$ cat src/rtl/lsu_pkg.sv
// Shared types and lane helpers for the load/store bus adapter.
package lsu_pkg;

    typedef enum logic [1:0] {
        IDLE = 2'd0,
        REQ  = 2'd1,
        WAIT = 2'd2,
        DONE = 2'd3
    } state_e;

    typedef enum logic [1:0] {
        BYTE = 2'd0,
        HALF = 2'd1,
        WORD = 2'd2
    } size_e;

    function automatic logic [3:0] be_gen(input size_e size, input logic [1:0] offset);
        logic [3:0] be;
        case (size)
            BYTE:    be = 4'b0001 << offset;
            HALF:    be = offset[1] ? 4'b1100 : 4'b0011;
            WORD:    be = 4'b1111;
            default: be = 4'b0000;
        endcase
        return be;
    endfunction

    function automatic logic [31:0] load_extend(input logic [31:0] word, input logic [1:0] offset,
                                                input size_e size, input logic is_unsigned);
        logic [31:0] shifted;
        logic [31:0] res;
        shifted = word >> {offset, 3'b000};
        case (size)
            BYTE:    res = is_unsigned ? {24'h000000, shifted[7:0]} : {{24{shifted[7]}}, shifted[7:0]};
            HALF:    res = is_unsigned ? {16'h0000, shifted[15:0]} : {{16{shifted[15]}}, shifted[15:0]};
            WORD:    res = shifted;
            default: res = 32'h0000_0000;
        endcase
        return res;
    endfunction

endpackage

$ cat src/rtl/lsu_lane_align.sv
// Combinational store-lane replication / byte enables and load extraction.
module lsu_lane_align
    import lsu_pkg::*;
(
    input  size_e       st_size_i,
    input  logic [1:0]  st_off_i,
    input  logic        st_is_store_i,
    input  logic [31:0] st_data_i,
    output logic [3:0]  st_be_o,
    output logic [31:0] st_wdata_o,
    input  size_e       ld_size_i,
    input  logic [1:0]  ld_off_i,
    input  logic        ld_unsigned_i,
    input  logic [31:0] ld_rdata_i,
    output logic [31:0] ld_result_o
);

    // Loads share the store byte-enable pattern but never drive write data.
    always_comb begin
        st_be_o    = be_gen(st_size_i, st_off_i);
        st_wdata_o = 32'h0000_0000;
        if (st_is_store_i) begin
            case (st_size_i)
                BYTE:    st_wdata_o = {4{st_data_i[7:0]}};
                HALF:    st_wdata_o = {2{st_data_i[15:0]}};
                WORD:    st_wdata_o = st_data_i;
                default: st_wdata_o = 32'h0000_0000;
            endcase
        end else begin
            st_wdata_o = 32'h0000_0000;
        end
    end

    assign ld_result_o = load_extend(ld_rdata_i, ld_off_i, ld_size_i, ld_unsigned_i);

endmodule

$ cat src/rtl/lsu_bus_adapter.sv
// Multi-cycle load/store unit: checks alignment, drives a req/gnt/rvalid word bus
// and stalls the core until the access completes, faults or times out.
module lsu_bus_adapter
    import lsu_pkg::*;
#(
    parameter int unsigned TIMEOUT_CYCLES = 255,
    parameter int unsigned CNT_W          = 8
) (
    input  logic        clk,
    input  logic        rst,
    input  logic        req_valid,
    input  logic        sb,
    input  logic        sh,
    input  logic        sw,
    input  logic        lb,
    input  logic        lh,
    input  logic        lw,
    input  logic        lbu,
    input  logic        lhu,
    input  logic [31:0] address,
    input  logic [31:0] write_data,
    output logic        stall,
    output logic        load_valid,
    output logic [31:0] read_data,
    output logic        access_fault,
    output logic        mem_req,
    output logic        mem_we,
    output logic [31:0] mem_addr,
    output logic [3:0]  mem_be,
    output logic [31:0] mem_wdata,
    input  logic        mem_gnt,
    input  logic        mem_rvalid,
    input  logic [31:0] mem_rdata
);

    localparam logic [CNT_W-1:0] TMO = CNT_W'(TIMEOUT_CYCLES);

    state_e            state_q;
    size_e             size_q;
    logic              unsigned_q;
    logic [1:0]        off_q;
    logic [CNT_W-1:0]  cnt_q;
    logic [CNT_W-1:0]  cnt_d;
    logic              req_q;
    logic              we_q;
    logic [31:0]       addr_q;
    logic [3:0]        be_q;
    logic [31:0]       wdata_q;
    logic              fault_q;
    logic              load_valid_q;
    logic [31:0]       rdata_q;

    logic [3:0]        strobe_cnt_s;
    size_e             size_s;
    logic              is_store_s;
    logic              fault_s;
    logic              accept_s;
    logic [3:0]        be_s;
    logic [31:0]       wdata_s;
    logic [31:0]       load_s;

    // Decode strobes into size/sign and run the fault checks for a new request.
    always_comb begin
        strobe_cnt_s = 4'(sb) + 4'(sh) + 4'(sw) + 4'(lb) + 4'(lh) + 4'(lw) + 4'(lbu) + 4'(lhu);
        is_store_s   = sb | sh | sw;
        if (sw | lw) begin
            size_s = WORD;
        end else if (sh | lh | lhu) begin
            size_s = HALF;
        end else begin
            size_s = BYTE;
        end
        fault_s  = req_valid && ((strobe_cnt_s != 4'd1) ||
                                 ((sh | lh | lhu) && address[0]) ||
                                 ((sw | lw) && (address[1:0] != 2'b00)));
        accept_s = (state_q == IDLE) && req_valid && !fault_s;
        cnt_d    = cnt_q + {{(CNT_W-1){1'b0}}, 1'b1};
    end

    lsu_lane_align u_align (
        .st_size_i     (size_s),
        .st_off_i      (address[1:0]),
        .st_is_store_i (is_store_s),
        .st_data_i     (write_data),
        .st_be_o       (be_s),
        .st_wdata_o    (wdata_s),
        .ld_size_i     (size_q),
        .ld_off_i      (off_q),
        .ld_unsigned_i (unsigned_q),
        .ld_rdata_i    (mem_rdata),
        .ld_result_o   (load_s)
    );

    // Access FSM with registered bus, status and result outputs.
    always_ff @(posedge clk or posedge rst) begin
        if (rst) begin
            state_q      <= IDLE;
            size_q       <= BYTE;
            unsigned_q   <= 1'b0;
            off_q        <= 2'b00;
            cnt_q        <= '0;
            req_q        <= 1'b0;
            we_q         <= 1'b0;
            addr_q       <= 32'h0000_0000;
            be_q         <= 4'b0000;
            wdata_q      <= 32'h0000_0000;
            fault_q      <= 1'b0;
            load_valid_q <= 1'b0;
            rdata_q      <= 32'h0000_0000;
        end else begin
            fault_q      <= 1'b0;
            load_valid_q <= 1'b0;
            case (state_q)
                IDLE: begin
                    if (fault_s) begin
                        fault_q <= 1'b1;
                    end else if (accept_s) begin
                        size_q     <= size_s;
                        unsigned_q <= lbu | lhu;
                        off_q      <= address[1:0];
                        we_q       <= is_store_s;
                        addr_q     <= {address[31:2], 2'b00};
                        be_q       <= be_s;
                        wdata_q    <= wdata_s;
                        cnt_q      <= '0;
                        req_q      <= 1'b1;
                        state_q    <= REQ;
                    end
                end
                REQ: begin
                    cnt_q <= cnt_d;
                    if (mem_gnt) begin
                        req_q   <= 1'b0;
                        state_q <= we_q ? DONE : WAIT;
                    end else if (cnt_d == TMO) begin
                        req_q   <= 1'b0;
                        fault_q <= 1'b1;
                        state_q <= IDLE;
                    end
                end
                WAIT: begin
                    cnt_q <= cnt_d;
                    if (mem_rvalid) begin
                        rdata_q      <= load_s;
                        load_valid_q <= 1'b1;
                        state_q      <= DONE;
                    end else if (cnt_d == TMO) begin
                        fault_q <= 1'b1;
                        state_q <= IDLE;
                    end
                end
                DONE: begin
                    state_q <= IDLE;
                end
                default: begin
                    req_q   <= 1'b0;
                    state_q <= IDLE;
                end
            endcase
        end
    end

    // The accept cycle must stall before the FSM has left IDLE.
    assign stall        = accept_s || (state_q == REQ) || (state_q == WAIT);
    assign load_valid   = load_valid_q;
    assign read_data    = rdata_q;
    assign access_fault = fault_q;
    assign mem_req      = req_q;
    assign mem_we       = we_q;
    assign mem_addr     = addr_q;
    assign mem_be       = be_q;
    assign mem_wdata    = wdata_q;

endmodule

$ cat config.mk
export PLATFORM = asap7
export DESIGN_NAME = lsu_bus_adapter
export DESIGN_NICKNAME = d
export VERILOG_FILES = /design/src/rtl/lsu_pkg.sv /design/src/rtl/lsu_lane_align.sv /design/src/rtl/lsu_bus_adapter.sv
export SDC_FILE = /design/constraint.sdc
export NUM_CORES = 1
export LEC_CHECK = 0
export ABC_AREA = 1
export BUFFER_PORTS_ARGS = -buffer_cell BUFx2_ASAP7_75t_R
export CORE_UTILIZATION = 54
export CORNER = BC
export DETAILED_ROUTE_END_ITERATION = 8
export GPL_ROUTABILITY_DRIVEN = 0
export PLACE_DENSITY = 0.91
export SYNTH_ARGS = -nofsm -noshare
export SYNTH_HDL_FRONTEND = slang
export SYNTH_SLANG_ARGS = --single-unit
$ cat constraint.sdc
# times in ps, capacitances in fF
create_clock -name clk -period 270 [get_ports clk]
set_input_delay 13.5 -clock clk [delete_from_list [all_inputs] [get_ports clk]]
set_output_delay 13.5 -clock clk [all_outputs]
set_load 5 [all_outputs]
## Yosys cells after proc, flatten, opt, wreduce, memory -nomap -nowiden

Cells that the tools add are included.

| storage, ports and cells | value |
|---|---|
| bits in registers | 117 |
| input port bits | 109 |
| output and inout bits | 105 |
| logic and storage cells | 95 |

| cells by class | value |
|---|---|
| add/subtract/negate cells | 8 |
| eq/ne operators | 12 |
| shift-type cells | 2 |
| muxes and demuxes | 31 |
| bitwise logic cells | 7 |
| reductions and logical operators | 22 |

Operator list:

| cell | count |
|---|---|
| one-hot mux 32 bit (3 select lines) | 2 |
| two-way mux 32 bit | 3 |
| right shift 32 x 5 -> 32 bit | 1 |
| adder 4 x 1 -> 4 bit | 4 |
| two-way mux 8 bit | 2 |
| one-hot mux 8 bit (2 select lines) | 1 |
| two-way mux 1 bit | 12 |
| two-way mux 2 bit | 6 |
| one-hot mux 4 bit (3 select lines) | 1 |
| adder 8 x 1 -> 8 bit, second input constant | 1 |
| == test 2 bit, second input constant | 4 |
| == test 8 bit, second input constant | 1 |
| one-hot mux 2 bit (4 select lines) | 1 |
| == test 2 x 1 -> 1 bit, second input constant | 3 |
| logical NOT 2 bit | 3 |
| bitwise OR 1 bit | 6 |
| AND reduction 3 bit | 2 |
| nonzero test 2 bit | 3 |
| logical AND 1 bit | 5 |
| adder 3 x 1 -> 4 bit | 1 |
| logical OR 1 bit | 4 |
| two-way mux 4 bit | 1 |
| != test 2 bit, second input constant | 2 |
| != test 4 x 1 -> 1 bit, second input constant | 1 |
| 11 further kinds | 12 |

## Logic depth before layout (Yosys ltp)

Gate-level depths: netlist of the first run.

| depth | value |
|---|---|
| depth after elaboration | 16 |
| depth in mapped cells | 12 |
| mapped depth without buffers | 10 |

## By module

From an unflattened synthesis of the first run, not the netlist that was laid out.

| unflattened totals | value |
|---|---|
| cell total of the unflattened synthesis | 906 |
| area, all modules | 110.429 µm² |

By module, submodules not included:

| module | times used | cells an instance | area an instance (µm²) | sequential area each (µm²) |
|---|---|---|---|---|
| lsu_bus_adapter | 1 | 589 | 81.969 | 44.352 |
| lsu_lane_align | 1 | 317 | 28.460 | 0.000 |

## Least setup slack after synthesis of the first run

No wires, ideal clock.

| path | value |
|---|---|
| kind | flip-flop to flip-flop |
| start | reg off_q[1] |
| end | reg rdata_q[16], in the netlist read_data[16] |
| setup time | 15.2 ps |
| arrival time | 222.3 ps |
| data required time | 254.8 ps |
| slack | 32.5 ps |
| cell stages (with the launch flop) | 10 |
| path buffers | 2 |
| clock period less this slack | 237.5 ps |
| path through | DFFASRHQNx1 BUFx2 INVx1 AO21x1 AO21x1 OA21x2 AND4x1 NOR2x1 BUFx2 AOI21x1 |

| on the way | value |
|---|---|
| cells in the longest elaborated chain, start to end | 3 |
| elaborated cells on any way between the ends | 4 |
| those cells by class | shift: 1; mux: 3 |

RTL lines:

| item | RTL line | source |
|---|---|---|
| start, declared | lsu_bus_adapter.sv:41 | `logic [1:0] off_q;` |
| start signal, assigned | lsu_bus_adapter.sv:120 | `off_q <= address[1:0];` |
| right shift 32 x 5 -> 32 bit * | lsu_pkg.sv:32 | `shifted = word >> {offset, 3'b000};` |
| two-way mux 32 bit, on equally long branches | lsu_pkg.sv:35, lsu_pkg.sv:34 |  |
| one-hot mux 32 bit (3 select lines) * | lsu_pkg.sv:33 | `case (size)` |
| end signal, assigned | lsu_bus_adapter.sv:144 | `rdata_q <= load_s;` |
| end, declared | lsu_bus_adapter.sv:51 | `logic [31:0] rdata_q;` |

Mark *: on every way between the ends. The rest lies on a longest branch, timed or not.
A chain may end at the register's enable or synchronous reset.

## Worst setup path after layout of the first run

| path | value |
|---|---|
| start | reg state_q[1] |
| end | out stall |

| on the way | value |
|---|---|
| cells in the longest elaborated chain, start to end | 5 |
| elaborated cells on any way between the ends | 7 |
| those cells by class | eq/ne: 2; reduce/logical: 5 |

RTL lines:

| item | RTL line | source |
|---|---|---|
| start, declared | lsu_bus_adapter.sv:38 | `state_e state_q;` |
| start signal, assigned | lsu_bus_adapter.sv:134 | `state_q <= we_q ? DONE : WAIT;` |
| logical NOT 2 bit | lsu_bus_adapter.sv:76 | `accept_s = (state_q == IDLE) && req_valid && !fault_s;` |
| logical AND 1 bit (2 in a row) | lsu_bus_adapter.sv:76 |  |
| logical OR 1 bit | lsu_bus_adapter.sv:164 | `assign stall = accept_s \|\| (state_q == REQ) \|\| (state_q == WAIT);` |
| logical OR 1 bit * | lsu_bus_adapter.sv:164 |  |
| end, declared | lsu_bus_adapter.sv:22 | `output logic stall,` |

Marked as above.

==> results of run 1 <==
Yosys cell counts (6+ instances only):
master and number:
XOR2x2_ASAP7_75t_R 6, OA211x2_ASAP7_75t_R 8, BUFx2_ASAP7_75t_R 24, AND2x2_ASAP7_75t_R 19, AOI22x1_ASAP7_75t_R 8, NOR2x1_ASAP7_75t_R 53
NAND2x1_ASAP7_75t_R 134, OA21x2_ASAP7_75t_R 30, AO21x1_ASAP7_75t_R 42, AOI21x1_ASAP7_75t_R 36, BUFx3_ASAP7_75t_R 7, AO22x1_ASAP7_75t_R 9
DFFASRHQNx1_ASAP7_75t_R 117, AND3x1_ASAP7_75t_R 18, INVx1_ASAP7_75t_R 162, OAI21x1_ASAP7_75t_R 78
cell families (layout without fill, tap and decap cells):
kind of cell           count (synthesis)  count (layout)
AND/OR/NAND/NOR                      238             238
buffers and inverters                200             703
AO/OA/AOI/OAI                        216             216
flip-flops                           117             117
other                                  2             119
XOR/XNOR                               8               8
critical path, stage by stage (launching register included):
cell                     delay (ps)
DFFASRHQNx1_ASAP7_75t_R          53
AND3x1_ASAP7_75t_R               35
INVx1_ASAP7_75t_R                20
OAI21x1_ASAP7_75t_R              40
BUFx2_ASAP7_75t_R                31
power by group through the flow:
stage | clock [W] | combinational, W | sequential [W]
4_1_cts | 0.000755 | 0.00175 | 0.00107
5_1_grt | 0.000780 | 0.00186 | 0.00108
3_3_place_gp | 0 | 0.00158 | 0.00107
2_1_floorplan | 0 | 0.00123 | 0.00106
6_report | 0.000758 | 0.00180 | 0.00107
3_5_place_dp | 0 | 0.00160 | 0.00108
registers in the layout (all words and copies together) (netlist names):
register	cells
off_q	2
mem_req	1
mem_we	1
state_q	2
read_data	32
unsigned_q	1
mem_wdata	32
mem_be	4
load_valid	1
access_fault	1
size_q	2
mem_addr	30
cnt_q	8
worst paths after layout:
check,startpoint,end,cells past startpoint
worst min-delay path,mem_rdata[25],read_data[9],6
max in group asynchronous,rst,cnt_q[7],6
worst min register to register,mem_be[1],mem_be[1],1
min in group asynchronous,rst,mem_addr[27],5
worst max register to register,state_q[1],mem_addr[29],8
worst max-delay path,state_q[1],stall,4
stage by stage:
step	hold slack [ps]	total power, W	util
final	2.37	0.00363	0.809
after floorplan	15.6	0.00229	-
after global placement	28.9	0.00266	0.670
after CTS	-18.9	0.00357	0.796
after global routing	-0.0824	0.00373	0.809
after detailed placement	29.1	0.00268	0.670
final cells by class:
class                           instances  area [um2]  share of cell area
Timing Repair Buffer                  509        37.7               0.253
Tie cell                              119        5.21              0.0349
Clock inverter                         12        1.33             0.00889
Sequential cell                       117        44.4               0.297
Multi-Input combinational cell        462        46.7               0.313
Tap cell                              100        2.92              0.0195
Inverter                              162        7.10              0.0476
Clock buffer                           20        3.91              0.0262
cells in the final DEF, fill, tap and decap left out, types with 3 or more instances in the layout:
cell                       n
BUFx2_ASAP7_75t_R        492
INVx5_ASAP7_75t_R          6
BUFx10_ASAP7_75t_R        16
AOI21x1_ASAP7_75t_R       36
OAI21x1_ASAP7_75t_R       78
OA21x2_ASAP7_75t_R        30
INVx1_ASAP7_75t_R        161
BUFx3_ASAP7_75t_R         12
AO22x1_ASAP7_75t_R         9
AO221x1_ASAP7_75t_R        3
OA211x2_ASAP7_75t_R        8
TIEHIx1_ASAP7_75t_R      117
NAND2x1_ASAP7_75t_R      134
DFFASRHQNx1_ASAP7_75t_R  117
AND2x2_ASAP7_75t_R        19
NAND3x1_ASAP7_75t_R        4
XOR2x2_ASAP7_75t_R         6
AOI22x1_ASAP7_75t_R        8
BUFx6f_ASAP7_75t_R         6
NOR2x1_ASAP7_75t_R        53
AND3x1_ASAP7_75t_R        18
INVx3_ASAP7_75t_R          3
AO21x1_ASAP7_75t_R        42
layer usage:
| metal | global-route usage | wire [um] |
|---|---|---|
| M2 | 0.260 | 796 |
| M3 | 0.319 | 1590 |
| M4 | 0.0486 | 351 |
| M5 | 0.0668 | 192 |
| M6 | 0 | 0 |
| M7 | 0 | 0 |
==> results.md, run 1 <==
| Group | Result | This run |
|:---|:---|:---|
| power | Net switching power | 0.00155 W |
| logic synthesis | Area share of fa/ha/maj cells after synthesis | 0 |
| clock network | Total of hold buffers inserted after clock tree synthesis | 246 |
| logic synthesis | Cell area after synthesis | 102 um2 |
| power | Part of the total power dissipated in sequential elements | 0.296 |
| clock network | Clock buffer count from CTS | 17 |
| clock network | Clock-pin slew of the registers on the worst-case setup and hold paths | 12 ps |
| logic synthesis | Leading area contributor after synthesis | DFFASRHQNx1_ASAP7_75t_R |
| hold path | Hold crit path type | input port to register |
| setup path | CP Class | register to primary output |
| setup path | Required time worst endpoint | 257 ps |
| setup path | Capturing element type of the critical path | primary output |
| clock network | Gates resized, CTS repair | 0 |
| logic synthesis | Synthesis warning total | 1 |
| cells and area | Cell Count, Final, Fillers Out | 1501 |
| drt | Via-per-instance ratio | 6.35 |
| setup path | FF-to-FF setup slack | 22 ps |
| grt | Maximum number of pins on one net before global-route repair | 52 |
| timing | Crit share post-route | 0.953 |
| timing | Max transition margin | 0.645 |
| timing | Worst-case clock skew | 3.71 ps |
| placed design | Placed Cells incl. Taps | 1189 |
| timing | Slew at the pin closest to its max-slew limit | 113 ps |
| floorplan | Die boundary height | 15.7 um |
| placed design | Number of port buffers | 211 |
| clock network | Root Buffer | BUFx4_ASAP7_75t_R |
| logic synthesis | Share of the synthesized area in compound gates (AO/OA/AOI/OAI) | 0.237 |
| logic synthesis | Top cells by area in the synthesized netlist | DFFASRHQNx1_ASAP7_75t_R (44%), NAND2x1_ASAP7_75t_R (12%), OAI21x1_ASAP7_75t_R (9.0%) |
| clock network | TritonCTS clock tree | built |
| drt | Post-detailed-routing wire length | 2.93 mm |
| timing | Tmin final | 257 ps |
| timing | Fmax | 3.89 GHz |
| cells and area | Total of fill cells in the finished design | 749 |
| power | Leakage power summed over all cells | 83.4 nW |
| cells and area | Post-layout instance area | 149 um2 |
| setup path | Arrival time at the worst endpoint | 244 ps |
| timing | Setup-violating endpoint count in the final report | 0 |
| logic synthesis | Portion of synthesized cell area occupied by the leading cell type | 0.437 |
| placed design | Placed wire-length estimate | 1.73 mm |
| cells and area | Fraction of final layout cells sized beyond drive strength 1 | 0.436 |
| drt | Router iterations before antenna repair | 6 |
| power | Switching share of power | 0.428 |
| grt | First-pass GRT wire length | 4.48 mm |
| cells and area | Nets | 1497 |
| clock network | Setup Fix Bufs, Post-CTS | 0 |
| power | Fraction of power consumed by combinational cells | 0.496 |
| logic synthesis | Mean area per synthesized cell | 0.130 um2 |
| grt | Overall overflow remaining after global route | 0 |
| logic synthesis | Sequential-to-total area share from yosys stat | 0.437 |
| cells and area | Growth of design area from synthesis to finish | 46.9% |
| floorplan | Top-Level Pins | 214 |
| grt | GRT Total Usage | 0.143 |
| power | Cell internal power dissipation | 0.00207 W |
| cells and area | Number of antenna cells inserted | 0 |
| clock network | Clock latency at the later pin of the worst-skew pair | 62 ps |
| drt | DRT antenna net count | 0 |
| clock network | Clock tree buffer depth | 2 |
| power | Relative contribution of the clock network to total power | 0.209 |
| logic synthesis | Dominant combinational cell family by area after synthesis | compound AO/OA/AOI/OAI gates |
| logic synthesis | Parity-gate share of the synthesized area counting xor and xnor cells | 0.0126 |
| timing | Hold Violations, Final | 0 |
| drt | Total vias in the final route | 9537 |
| status | Run status | finished, final reports clean |
| clock network | H-Tree Level Count | 4 |
| power | Pwr/cell area | 24300 mW/mm2 |
| drt | Detail-routed net length per standard cell | 1.95 um |
| job | Max-capacitance violation count | 0 |
| logic synthesis | Synth unique cells | 33 |
| grt | Number of global-route vias before repair | 9267 |
| logic synthesis | Top_reg_cell synth | DFFASRHQNx1_ASAP7_75t_R |
| clock network | Total number of clock tree sinks | 117 |
| logic synthesis | Area share of and/or/nand/nor cells after synthesis | 0.211 |
| logic synthesis | Async S/R FF share, synth | 1.00 |
| logic synthesis | Number of flip-flops and latches in the synthesized netlist | 117 |
| setup path | Crit path max fanout | 9 |
| logic synthesis | Cells after Synth | 781 |
| timing | Max-slew violation count | 0 |
| floorplan | Total number of placement rows | 50 |
| placed design | Setup slack at placement | 20.8 ps |
| setup path | Worst Setup Start Kind | register |
| floorplan | Initial standard-cell utilization of the core | 0.551 |
| floorplan | Horizontal extent of the die | 15.7 um |
| drt | Number of design rule violations left after detail routing | 0 |
| power | Peak supply drop | 7.61 mV |
| drt | DRT iter0 DRCs | 221 |
| timing | Slack of the critical path | 12.8 ps |
| placed design | Standard cell area after detailed placement | 124 um2 |
| floorplan | Placeable Area | 184 um2 |
| timing | Total Negative Setup Slacks | 0 ps |
| timing | Unrepaired setup endpoints after global routing | false |
| floorplan | Floorplan die area | 247 um2 |
(Power assumes the default switching activity.)
==> run 2: changes to the inputs <==
Settings changed: RECOVER_POWER set to 50.
==> run 2 against run 1 <==
Against the previous run:
- critical path type unchanged
- non-clock buffer count unchanged
- critical endpoint unchanged
- die area unchanged
- largest cell class unchanged
- highest routed layer unchanged
- worst hold slack about the same
==> results.md, run 2 (synthesis results as in run 1) <==
| Group | Result | This run | vs previous |
|:---|:---|:---|:---|
| drt | Total vias in the final route | 9538 | +0.010% |
| drt | DRT antenna net count | 0 | unchanged |
| clock network | Root Buffer | BUFx4_ASAP7_75t_R |  |
| timing | Worst-case clock skew | 3.73 ps | +0.0118 ps |
| clock network | Clock tree buffer depth | 2 | unchanged |
| power | Net switching power | 0.00155 W | about the same |
| clock network | Clock-pin slew of the registers on the worst-case setup and hold paths | 12 ps | about the same |
| timing | Setup-violating endpoint count in the final report | 0 | unchanged |
| power | Peak supply drop | 7.64 mV | +0.43% |
| drt | Number of design rule violations left after detail routing | 0 | unchanged |
| setup path | Critical path startpoint | state_q[1] |  |
| grt | Number of global-route vias before repair | 9267 | unchanged |
| grt | Maximum number of pins on one net before global-route repair | 52 | unchanged |
| power | Final Total Pwr | 0.00363 W | about the same |
| cells and area | Most frequent cells in the layout | BUFx2_ASAP7_75t_R (495), INVx1_ASAP7_75t_R (162), NAND2x1_ASAP7_75t_R (134), DFFASRHQNx1_ASAP7_75t_R (117), TIEHIx1_ASAP7_75t_R (117) |  |
| setup path | Critical Path, Cell by Cell | AND3x1, INVx1, OAI21x1, BUFx2 |  |
| floorplan | Initial standard-cell utilization of the core | 0.551 | unchanged |
| timing | Fmax | 3.89 GHz | about the same |
| placed design | Placed wire-length estimate | 1.73 mm | unchanged |
| clock network | H-Tree Level Count | 4 | unchanged |
| cells and area | Total of fill cells in the finished design | 755 | +0.80% |
| drt | Router iterations before antenna repair | 5 | -1 |
| power | Pwr/cell area | 24300 mW/mm2 | +0.13% |
| setup path | Required time worst endpoint | 257 ps | about the same |
| timing | Max transition margin | 0.381 | -0.265 |
| placed design | Number of port buffers | 211 | unchanged |
| clock network | Gates resized, CTS repair | 0 | unchanged |
| power | Part of the total power dissipated in sequential elements | 0.296 | about the same |
| floorplan | Floorplan die area | 247 um2 | unchanged |
| cells and area | Nets | 1497 | unchanged |
| power | Leakage power summed over all cells | 83.2 nW | -0.26% |
| setup path | Worst R2R End | mem_addr[29] |  |
| cells and area | Number of antenna cells inserted | 0 | unchanged |
| hold path | Worst Hold Launch | mem_rdata[25] |  |
| setup path | Capturing element type of the critical path | primary output |  |
| clock network | Clock latency at the later pin of the worst-skew pair | 62 ps | about the same |
| floorplan | Placeable Area | 184 um2 | unchanged |
| cells and area | Fraction of final layout cells sized beyond drive strength 1 | 0.435 | -0.000714 |
| drt | Detail-routed net length per standard cell | 1.95 um | unchanged |
| timing | Tmin final | 257 ps | -0.0206 ps |
| status | Run status | finished, final reports clean |  |
| drt | Post-detailed-routing wire length | 2.93 mm | unchanged |
| timing | Slew at the pin closest to its max-slew limit | 198 ps | +84.7 ps |
| cells and area | Growth of design area from synthesis to finish | 46.8% |  |
| hold path | Hold crit path type | input port to register |  |
| floorplan | Horizontal extent of the die | 15.7 um | unchanged |
| drt | Via-per-instance ratio | 6.35 | about the same |
| setup path | Delay of the slowest cell on the worst path | 53 ps | about the same |
| power | Relative contribution of the clock network to total power | 0.209 | about the same |
| timing | Worst-case hold slack | 2.40 ps | +0.0316 ps |
| clock network | TritonCTS clock tree | built |  |
| drt | DRT iter0 DRCs | 223 | +0.90% |
| power | Cell internal power dissipation | 0.00207 W | about the same |
| cells and area | Commonest non-fill, non-tap cell in the layout | BUFx2_ASAP7_75t_R |  |
| floorplan | Die boundary height | 15.7 um | unchanged |
| grt | GRT Total Usage | 0.143 | unchanged |
| timing | Unrepaired setup endpoints after global routing | false |  |
| setup path | Crit path max fanout | 9 | unchanged |
| setup path | CP max stage cell | DFFASRHQNx1_ASAP7_75t_R |  |
| setup path | Worst Setup Start Kind | register |  |
| setup path | R2R depth | 8 | unchanged |
| setup path | Arrival time at the worst endpoint | 244 ps | about the same |
| setup path | FF-to-FF setup slack | 22 ps | about the same |
| timing | Hold Violations, Final | 0 | unchanged |
| timing | Total Negative Setup Slacks | 0 ps | unchanged |
| power | Fraction of power consumed by combinational cells | 0.495 | about the same |
| grt | First-pass GRT wire length | 4.48 mm | unchanged |
| grt | Overall overflow remaining after global route | 0 | unchanged |
| setup path | CP Class | register to primary output |  |
| clock network | Setup Fix Bufs, Post-CTS | 0 | unchanged |
| clock network | Total number of clock tree sinks | 117 | unchanged |
| setup path | Critical Path End | stall |  |
| floorplan | Top-Level Pins | 214 | unchanged |
| timing | Max-slew violation count | 0 | unchanged |
| clock network | Clock buffer count from CTS | 17 | unchanged |
| floorplan | Total number of placement rows | 50 | unchanged |
| setup path | Worst r2r src | state_q[1] |  |
| timing | Crit share post-route | 0.953 | about the same |
| job | Max-capacitance violation count | 0 | unchanged |
| power | Switching share of power | 0.428 | about the same |
run 2: cell count changes in the layout (fill, tap and decap cells not counted):
cell / before / now
BUFx2_ASAP7_75t_R: 492 / 495
BUFx6f_ASAP7_75t_R: 6 / 4
BUFx3_ASAP7_75t_R: 12 / 11
INVx1_ASAP7_75t_R: 161 / 162
INVx2_ASAP7_75t_R: 1 / 0
run 2: metal layers:
layer | part of all wire | track usage | vias to the layer above | routed length, um
M7 | 0 | 0 | - | 0
M4 | 0.12 | 0.0486 | 179 | 349
M3 | 0.54 | 0.319 | 791 | 1580
M1 | - | - | 3532 | -
M2 | 0.27 | 0.260 | 5036 | 799
M6 | 0 | 0 | 0 | 0
M5 | 0.066 | 0.0668 | 0 | 192
run 2: worst min-delay path by stage:
stage               endpoint  slack [ps]  cells past startpoint
2_1_floorplan     unsigned_q          16                      2
3_3_place_gp     mem_addr[9]          29                      3
3_5_place_dp    mem_addr[20]          29                      3
4_1_cts        read_data[29]         -19                      4
5_1_grt        read_data[15]       -0.08                      5
6_report        read_data[9]           2                      6
run 2: worst max-delay path: cells and delay by family, from the launching register on:
family	cells	cell delay, ps
buffers and inverters	2	50
DFF	1	53
and+or+nand+nor	1	35
AOI/OAI and AO/OA	1	40
run 2: final cells by class:
| type | count | area (um2) | area share |
|---|---|---|---|
| timing repair buffer | 509 | 37.6 | 0.252 |
| sequential | 117 | 44.4 | 0.298 |
| inverter | 162 | 7.09 | 0.0475 |
| tie | 119 | 5.21 | 0.0349 |
| clock inverter | 12 | 1.33 | 0.00890 |
| multi-input combinational | 462 | 46.7 | 0.313 |
| tap | 100 | 2.92 | 0.0196 |
| clock buffer | 20 | 3.91 | 0.0262 |
run 2: what timing repair did:
action | CTS | global route
hold buffers | 246 | 34
hold endpoints to repair | 138 | 22
setup endpoints to repair | 0 | 0
run 2: metrics by stage:
step | std cells | area, um2 | worst slack (ps) | util
5_1_grt | 1501 | 149 | 2.48 | 0.808
3_3_place_gp | 1189 | 124 | 25.2 | 0.670
2_1_floorplan | 898 | 107 | 32.5 | -
3_5_place_dp | 1189 | 124 | 20.8 | 0.670
6_report | 1501 | 149 | 12.8 | 0.808
4_1_cts | 1467 | 147 | 15.7 | 0.796
run 2: power by group through the flow:
stage	clock (W)	combinational (W)	sequential (W)
after floorplan	0	0.00123	0.00106
after global placement	0	0.00158	0.00107
after detailed placement	0	0.00160	0.00108
after CTS	0.000755	0.00175	0.00107
after global routing	0.000780	0.00186	0.00108
final	0.000759	0.00180	0.00107
==> run 3: changes to the inputs <==
Settings changed: CORE_UTILIZATION 54 to 45, HOLD_SLACK_MARGIN set to 10.0, PLACE_DENSITY 0.91 to 0.8.
==> run 3 against run 2 <==
Against the previous run:
- count of clock-buffer cells in the layout fell by 1
- worst hold slack improved by 9.1 ps
- via count rose by 3.7%
- combinational power rose by 4%
- total power rose by 2.7%
- setup slack improved by 2.3 ps
- clock skew rose by 0.69 ps
- die area rose by 17%
- critical path type unchanged
==> results.md, run 3 (synthesis results as in run 1) <==
| Group | Result | This run | vs previous |
|:---|:---|:---|:---|
| timing | Fmax | 3.92 GHz | +0.91% |
| setup path | Capturing element type of the critical path | primary output |  |
| clock network | Root Buffer | BUFx4_ASAP7_75t_R |  |
| drt | Via-per-instance ratio | 6.14 | -3.4% |
| clock network | TritonCTS clock tree | built |  |
| cells and area | Cell Count, Final, Fillers Out | 1612 | +7.4% |
| setup path | Crit path max fanout | 9 | unchanged |
| power | Leakage power summed over all cells | 89.0 nW | +6.9% |
| power | Switching share of power | 0.425 | -0.00315 |
| grt | Number of global-route vias before repair | 8766 | -5.4% |
| floorplan | Horizontal extent of the die | 17.0 um | +8.3% |
| drt | Detail-routed net length per standard cell | 1.83 um | -6.2% |
| timing | Unrepaired setup endpoints after global routing | false |  |
| grt | Overall overflow remaining after global route | 0 | unchanged |
| timing | Total Negative Setup Slacks | 0 ps | unchanged |
| placed design | Placed Cells incl. Taps | 1200 | +0.93% |
| grt | Maximum number of pins on one net before global-route repair | 57 | +9.6% |
| clock network | Total number of clock tree sinks | 117 | unchanged |
| floorplan | Total number of placement rows | 55 | +10% |
| timing | Slack of the critical path | 15.1 ps | +2.31 ps |
| placed design | Number of port buffers | 211 | unchanged |
| setup path | Critical Path, Cell by Cell | AND3x1, INVx1, OAI21x1, BUFx2 |  |
| floorplan | Initial standard-cell utilization of the core | 0.457 | -0.0934 |
| cells and area | Register area | 44.4 um2 | unchanged |
| drt | Number of design rule violations left after detail routing | 0 | unchanged |
| job | Max-capacitance violation count | 0 | unchanged |
| timing | Max transition margin | 0.460 | +0.0792 |
| clock network | Clock latency at the later pin of the worst-skew pair | 62 ps | about the same |
| clock network | Setup Fix Bufs, Post-CTS | 0 | unchanged |
| power | Pwr/cell area | 23700 mW/mm2 | -2.8% |
| power | Cell internal power dissipation | 0.00214 W | +3.3% |
| cells and area | Growth of design area from synthesis to finish | 55.0% |  |
| power | Peak supply drop | 8.52 mV | +11% |
| setup path | Arrival time at the worst endpoint | 241 ps | -2 ps |
| drt | Routed M2 length | 847 um | +6.0% |
| cells and area | Nets | 1598 | +6.7% |
| drt | Detailed-routed wire length on M4 | 372 um | +6.6% |
| hold path | Hold crit path type | input port to register |  |
| floorplan | Die boundary height | 17.0 um | +8.3% |
| timing | Hold Violations, Final | 0 | unchanged |
| setup path | Delay of the slowest cell on the worst path | 52 ps | about the same |
| floorplan | Placeable Area | 222 um2 | +20% |
| drt | Router iterations before antenna repair | 4 | -1 |
| timing | Setup-violating endpoint count in the final report | 0 | unchanged |
| timing | Max-slew violation count | 0 | unchanged |
| setup path | Worst Setup Start Kind | register |  |
| drt | DRT antenna net count | 0 | unchanged |
| grt | GRT Total Usage | 0.116 | -0.0266 |
| cells and area | Footprint of the multi-input gates | 46.7 um2 | unchanged |
| cells and area | Most frequent cells in the layout | BUFx2_ASAP7_75t_R (595), INVx1_ASAP7_75t_R (162), NAND2x1_ASAP7_75t_R (134), DFFASRHQNx1_ASAP7_75t_R (117), TIEHIx1_ASAP7_75t_R (117) |  |
| setup path | CP max stage cell | DFFASRHQNx1_ASAP7_75t_R |  |
| drt | Routed wire length on M3 | 1.54 mm | -2.5% |
| timing | Slew at the pin closest to its max-slew limit | 173 ps | -25.4 ps |
| clock network | Clock buffer count from CTS | 17 | unchanged |
| floorplan | Top-Level Pins | 214 | unchanged |
| power | Fraction of power consumed by combinational cells | 0.505 | +0.010 |
| clock network | Clock tree buffer depth | 2 | unchanged |
| power | Net switching power | 0.00159 W | +2.0% |
| drt | Post-detailed-routing wire length | 2.95 mm | +0.68% |
| grt | First-pass GRT wire length | 4.27 mm | -4.8% |
| clock network | H-Tree Level Count | 4 | unchanged |
| setup path | Required time worst endpoint | 257 ps | about the same |
| status | Run status | finished, final reports clean |  |
| floorplan | Floorplan die area | 290 um2 | +17% |
| drt | DRT iter0 DRCs | 157 | -30% |
| cells and area | Total of fill cells in the finished design | 925 | +23% |
| timing | Worst-case clock skew | 4.41 ps | +0.688 ps |
| cells and area | Number of antenna cells inserted | 0 | unchanged |
| power | Part of the total power dissipated in sequential elements | 0.289 | -0.007 |
| cells and area | Commonest non-fill, non-tap cell in the layout | BUFx2_ASAP7_75t_R |  |
| cells and area | Fraction of final layout cells sized beyond drive strength 1 | 0.473 | +0.0380 |
| placed design | Setup slack at placement | 29.9 ps | +9.09 ps |
| power | Relative contribution of the clock network to total power | 0.206 | -0.003 |
| timing | Tmin final | 255 ps | -2.31 ps |
| setup path | CP Class | register to primary output |  |
| drt | Total vias in the final route | 9890 | +3.7% |
| clock network | Clock-pin slew of the registers on the worst-case setup and hold paths | 13 ps | about the same |
| timing | Crit share post-route | 0.944 | -0.00856 |
| placed design | Placed wire-length estimate | 1.79 mm | +3.1% |
run 3: path summary, 6_finish.rpt:
check                                 from       endpoint  slack (ps)  depth (start not counted)
worst max-delay path            state_q[1]          stall          15                          4
worst min-delay path            address[4]    mem_addr[4]          12                          7
worst max register to register    off_q[0]  read_data[31]          21                          9
worst min register to register   mem_be[0]      mem_be[0]          39                          1
max in group asynchronous              rst  mem_wdata[19]         152                          8
min in group asynchronous              rst    mem_addr[7]          16                          7
run 3: repair_timing:
| item | in CTS | in global routing |
|---|---|---|
| resized for setup | 0 | 0 |
| hold endpoints to repair | 223 | 46 |
| hold buffers | 247 | 133 |
run 3: worst max-delay path, delay by kind of cell (launching register included):
kind,cells,cell delay [ps]
and+or+nand+nor,1,35
AOI/OAI and AO/OA,1,40
buffers and inverters,2,50
DFF,1,52
run 3: per-layer routing:
layer | vias up | part of all wire | GRT usage
M1 | 3734 | - | -
M2 | 5209 | 0.29 | 0.232
M3 | 786 | 0.52 | 0.245
M4 | 161 | 0.13 | 0.0429
M5 | 0 | 0.061 | 0.0482
M6 | 0 | 0 | 0
M7 | - | 0 | 0
run 3: area by class of cell:
| type | count | share of cell area |
|---|---|---|
| clock buffer | 19 | 0.0240 |
| sequential | 117 | 0.282 |
| tap | 110 | 0.0204 |
| timing repair buffer | 610 | 0.287 |
| tie | 119 | 0.0331 |
| multi-input combinational | 462 | 0.297 |
| inverter | 162 | 0.0450 |
| clock inverter | 13 | 0.0125 |
run 3: power groups by stage:
stage          clock, W  combinational (W)  sequential, W
2_1_floorplan         0            0.00123        0.00106
3_3_place_gp          0            0.00158        0.00108
3_5_place_dp          0            0.00159        0.00109
4_1_cts        0.000768            0.00174        0.00107
5_1_grt        0.000791            0.00196        0.00109
6_report       0.000767            0.00188        0.00108
run 3: metrics by stage:
stage | utilization | hold WS (ps) | cell area (um2) | power, W
after floorplan | - | 15.6 | 107 | 0.00229
after global placement | 0.559 | 23.2 | 124 | 0.00266
after detailed placement | 0.559 | 23.5 | 124 | 0.00268
after CTS | 0.666 | -23.2 | 148 | 0.00358
after global routing | 0.709 | 9.83 | 157 | 0.00384
final | 0.709 | 11.5 | 157 | 0.00373
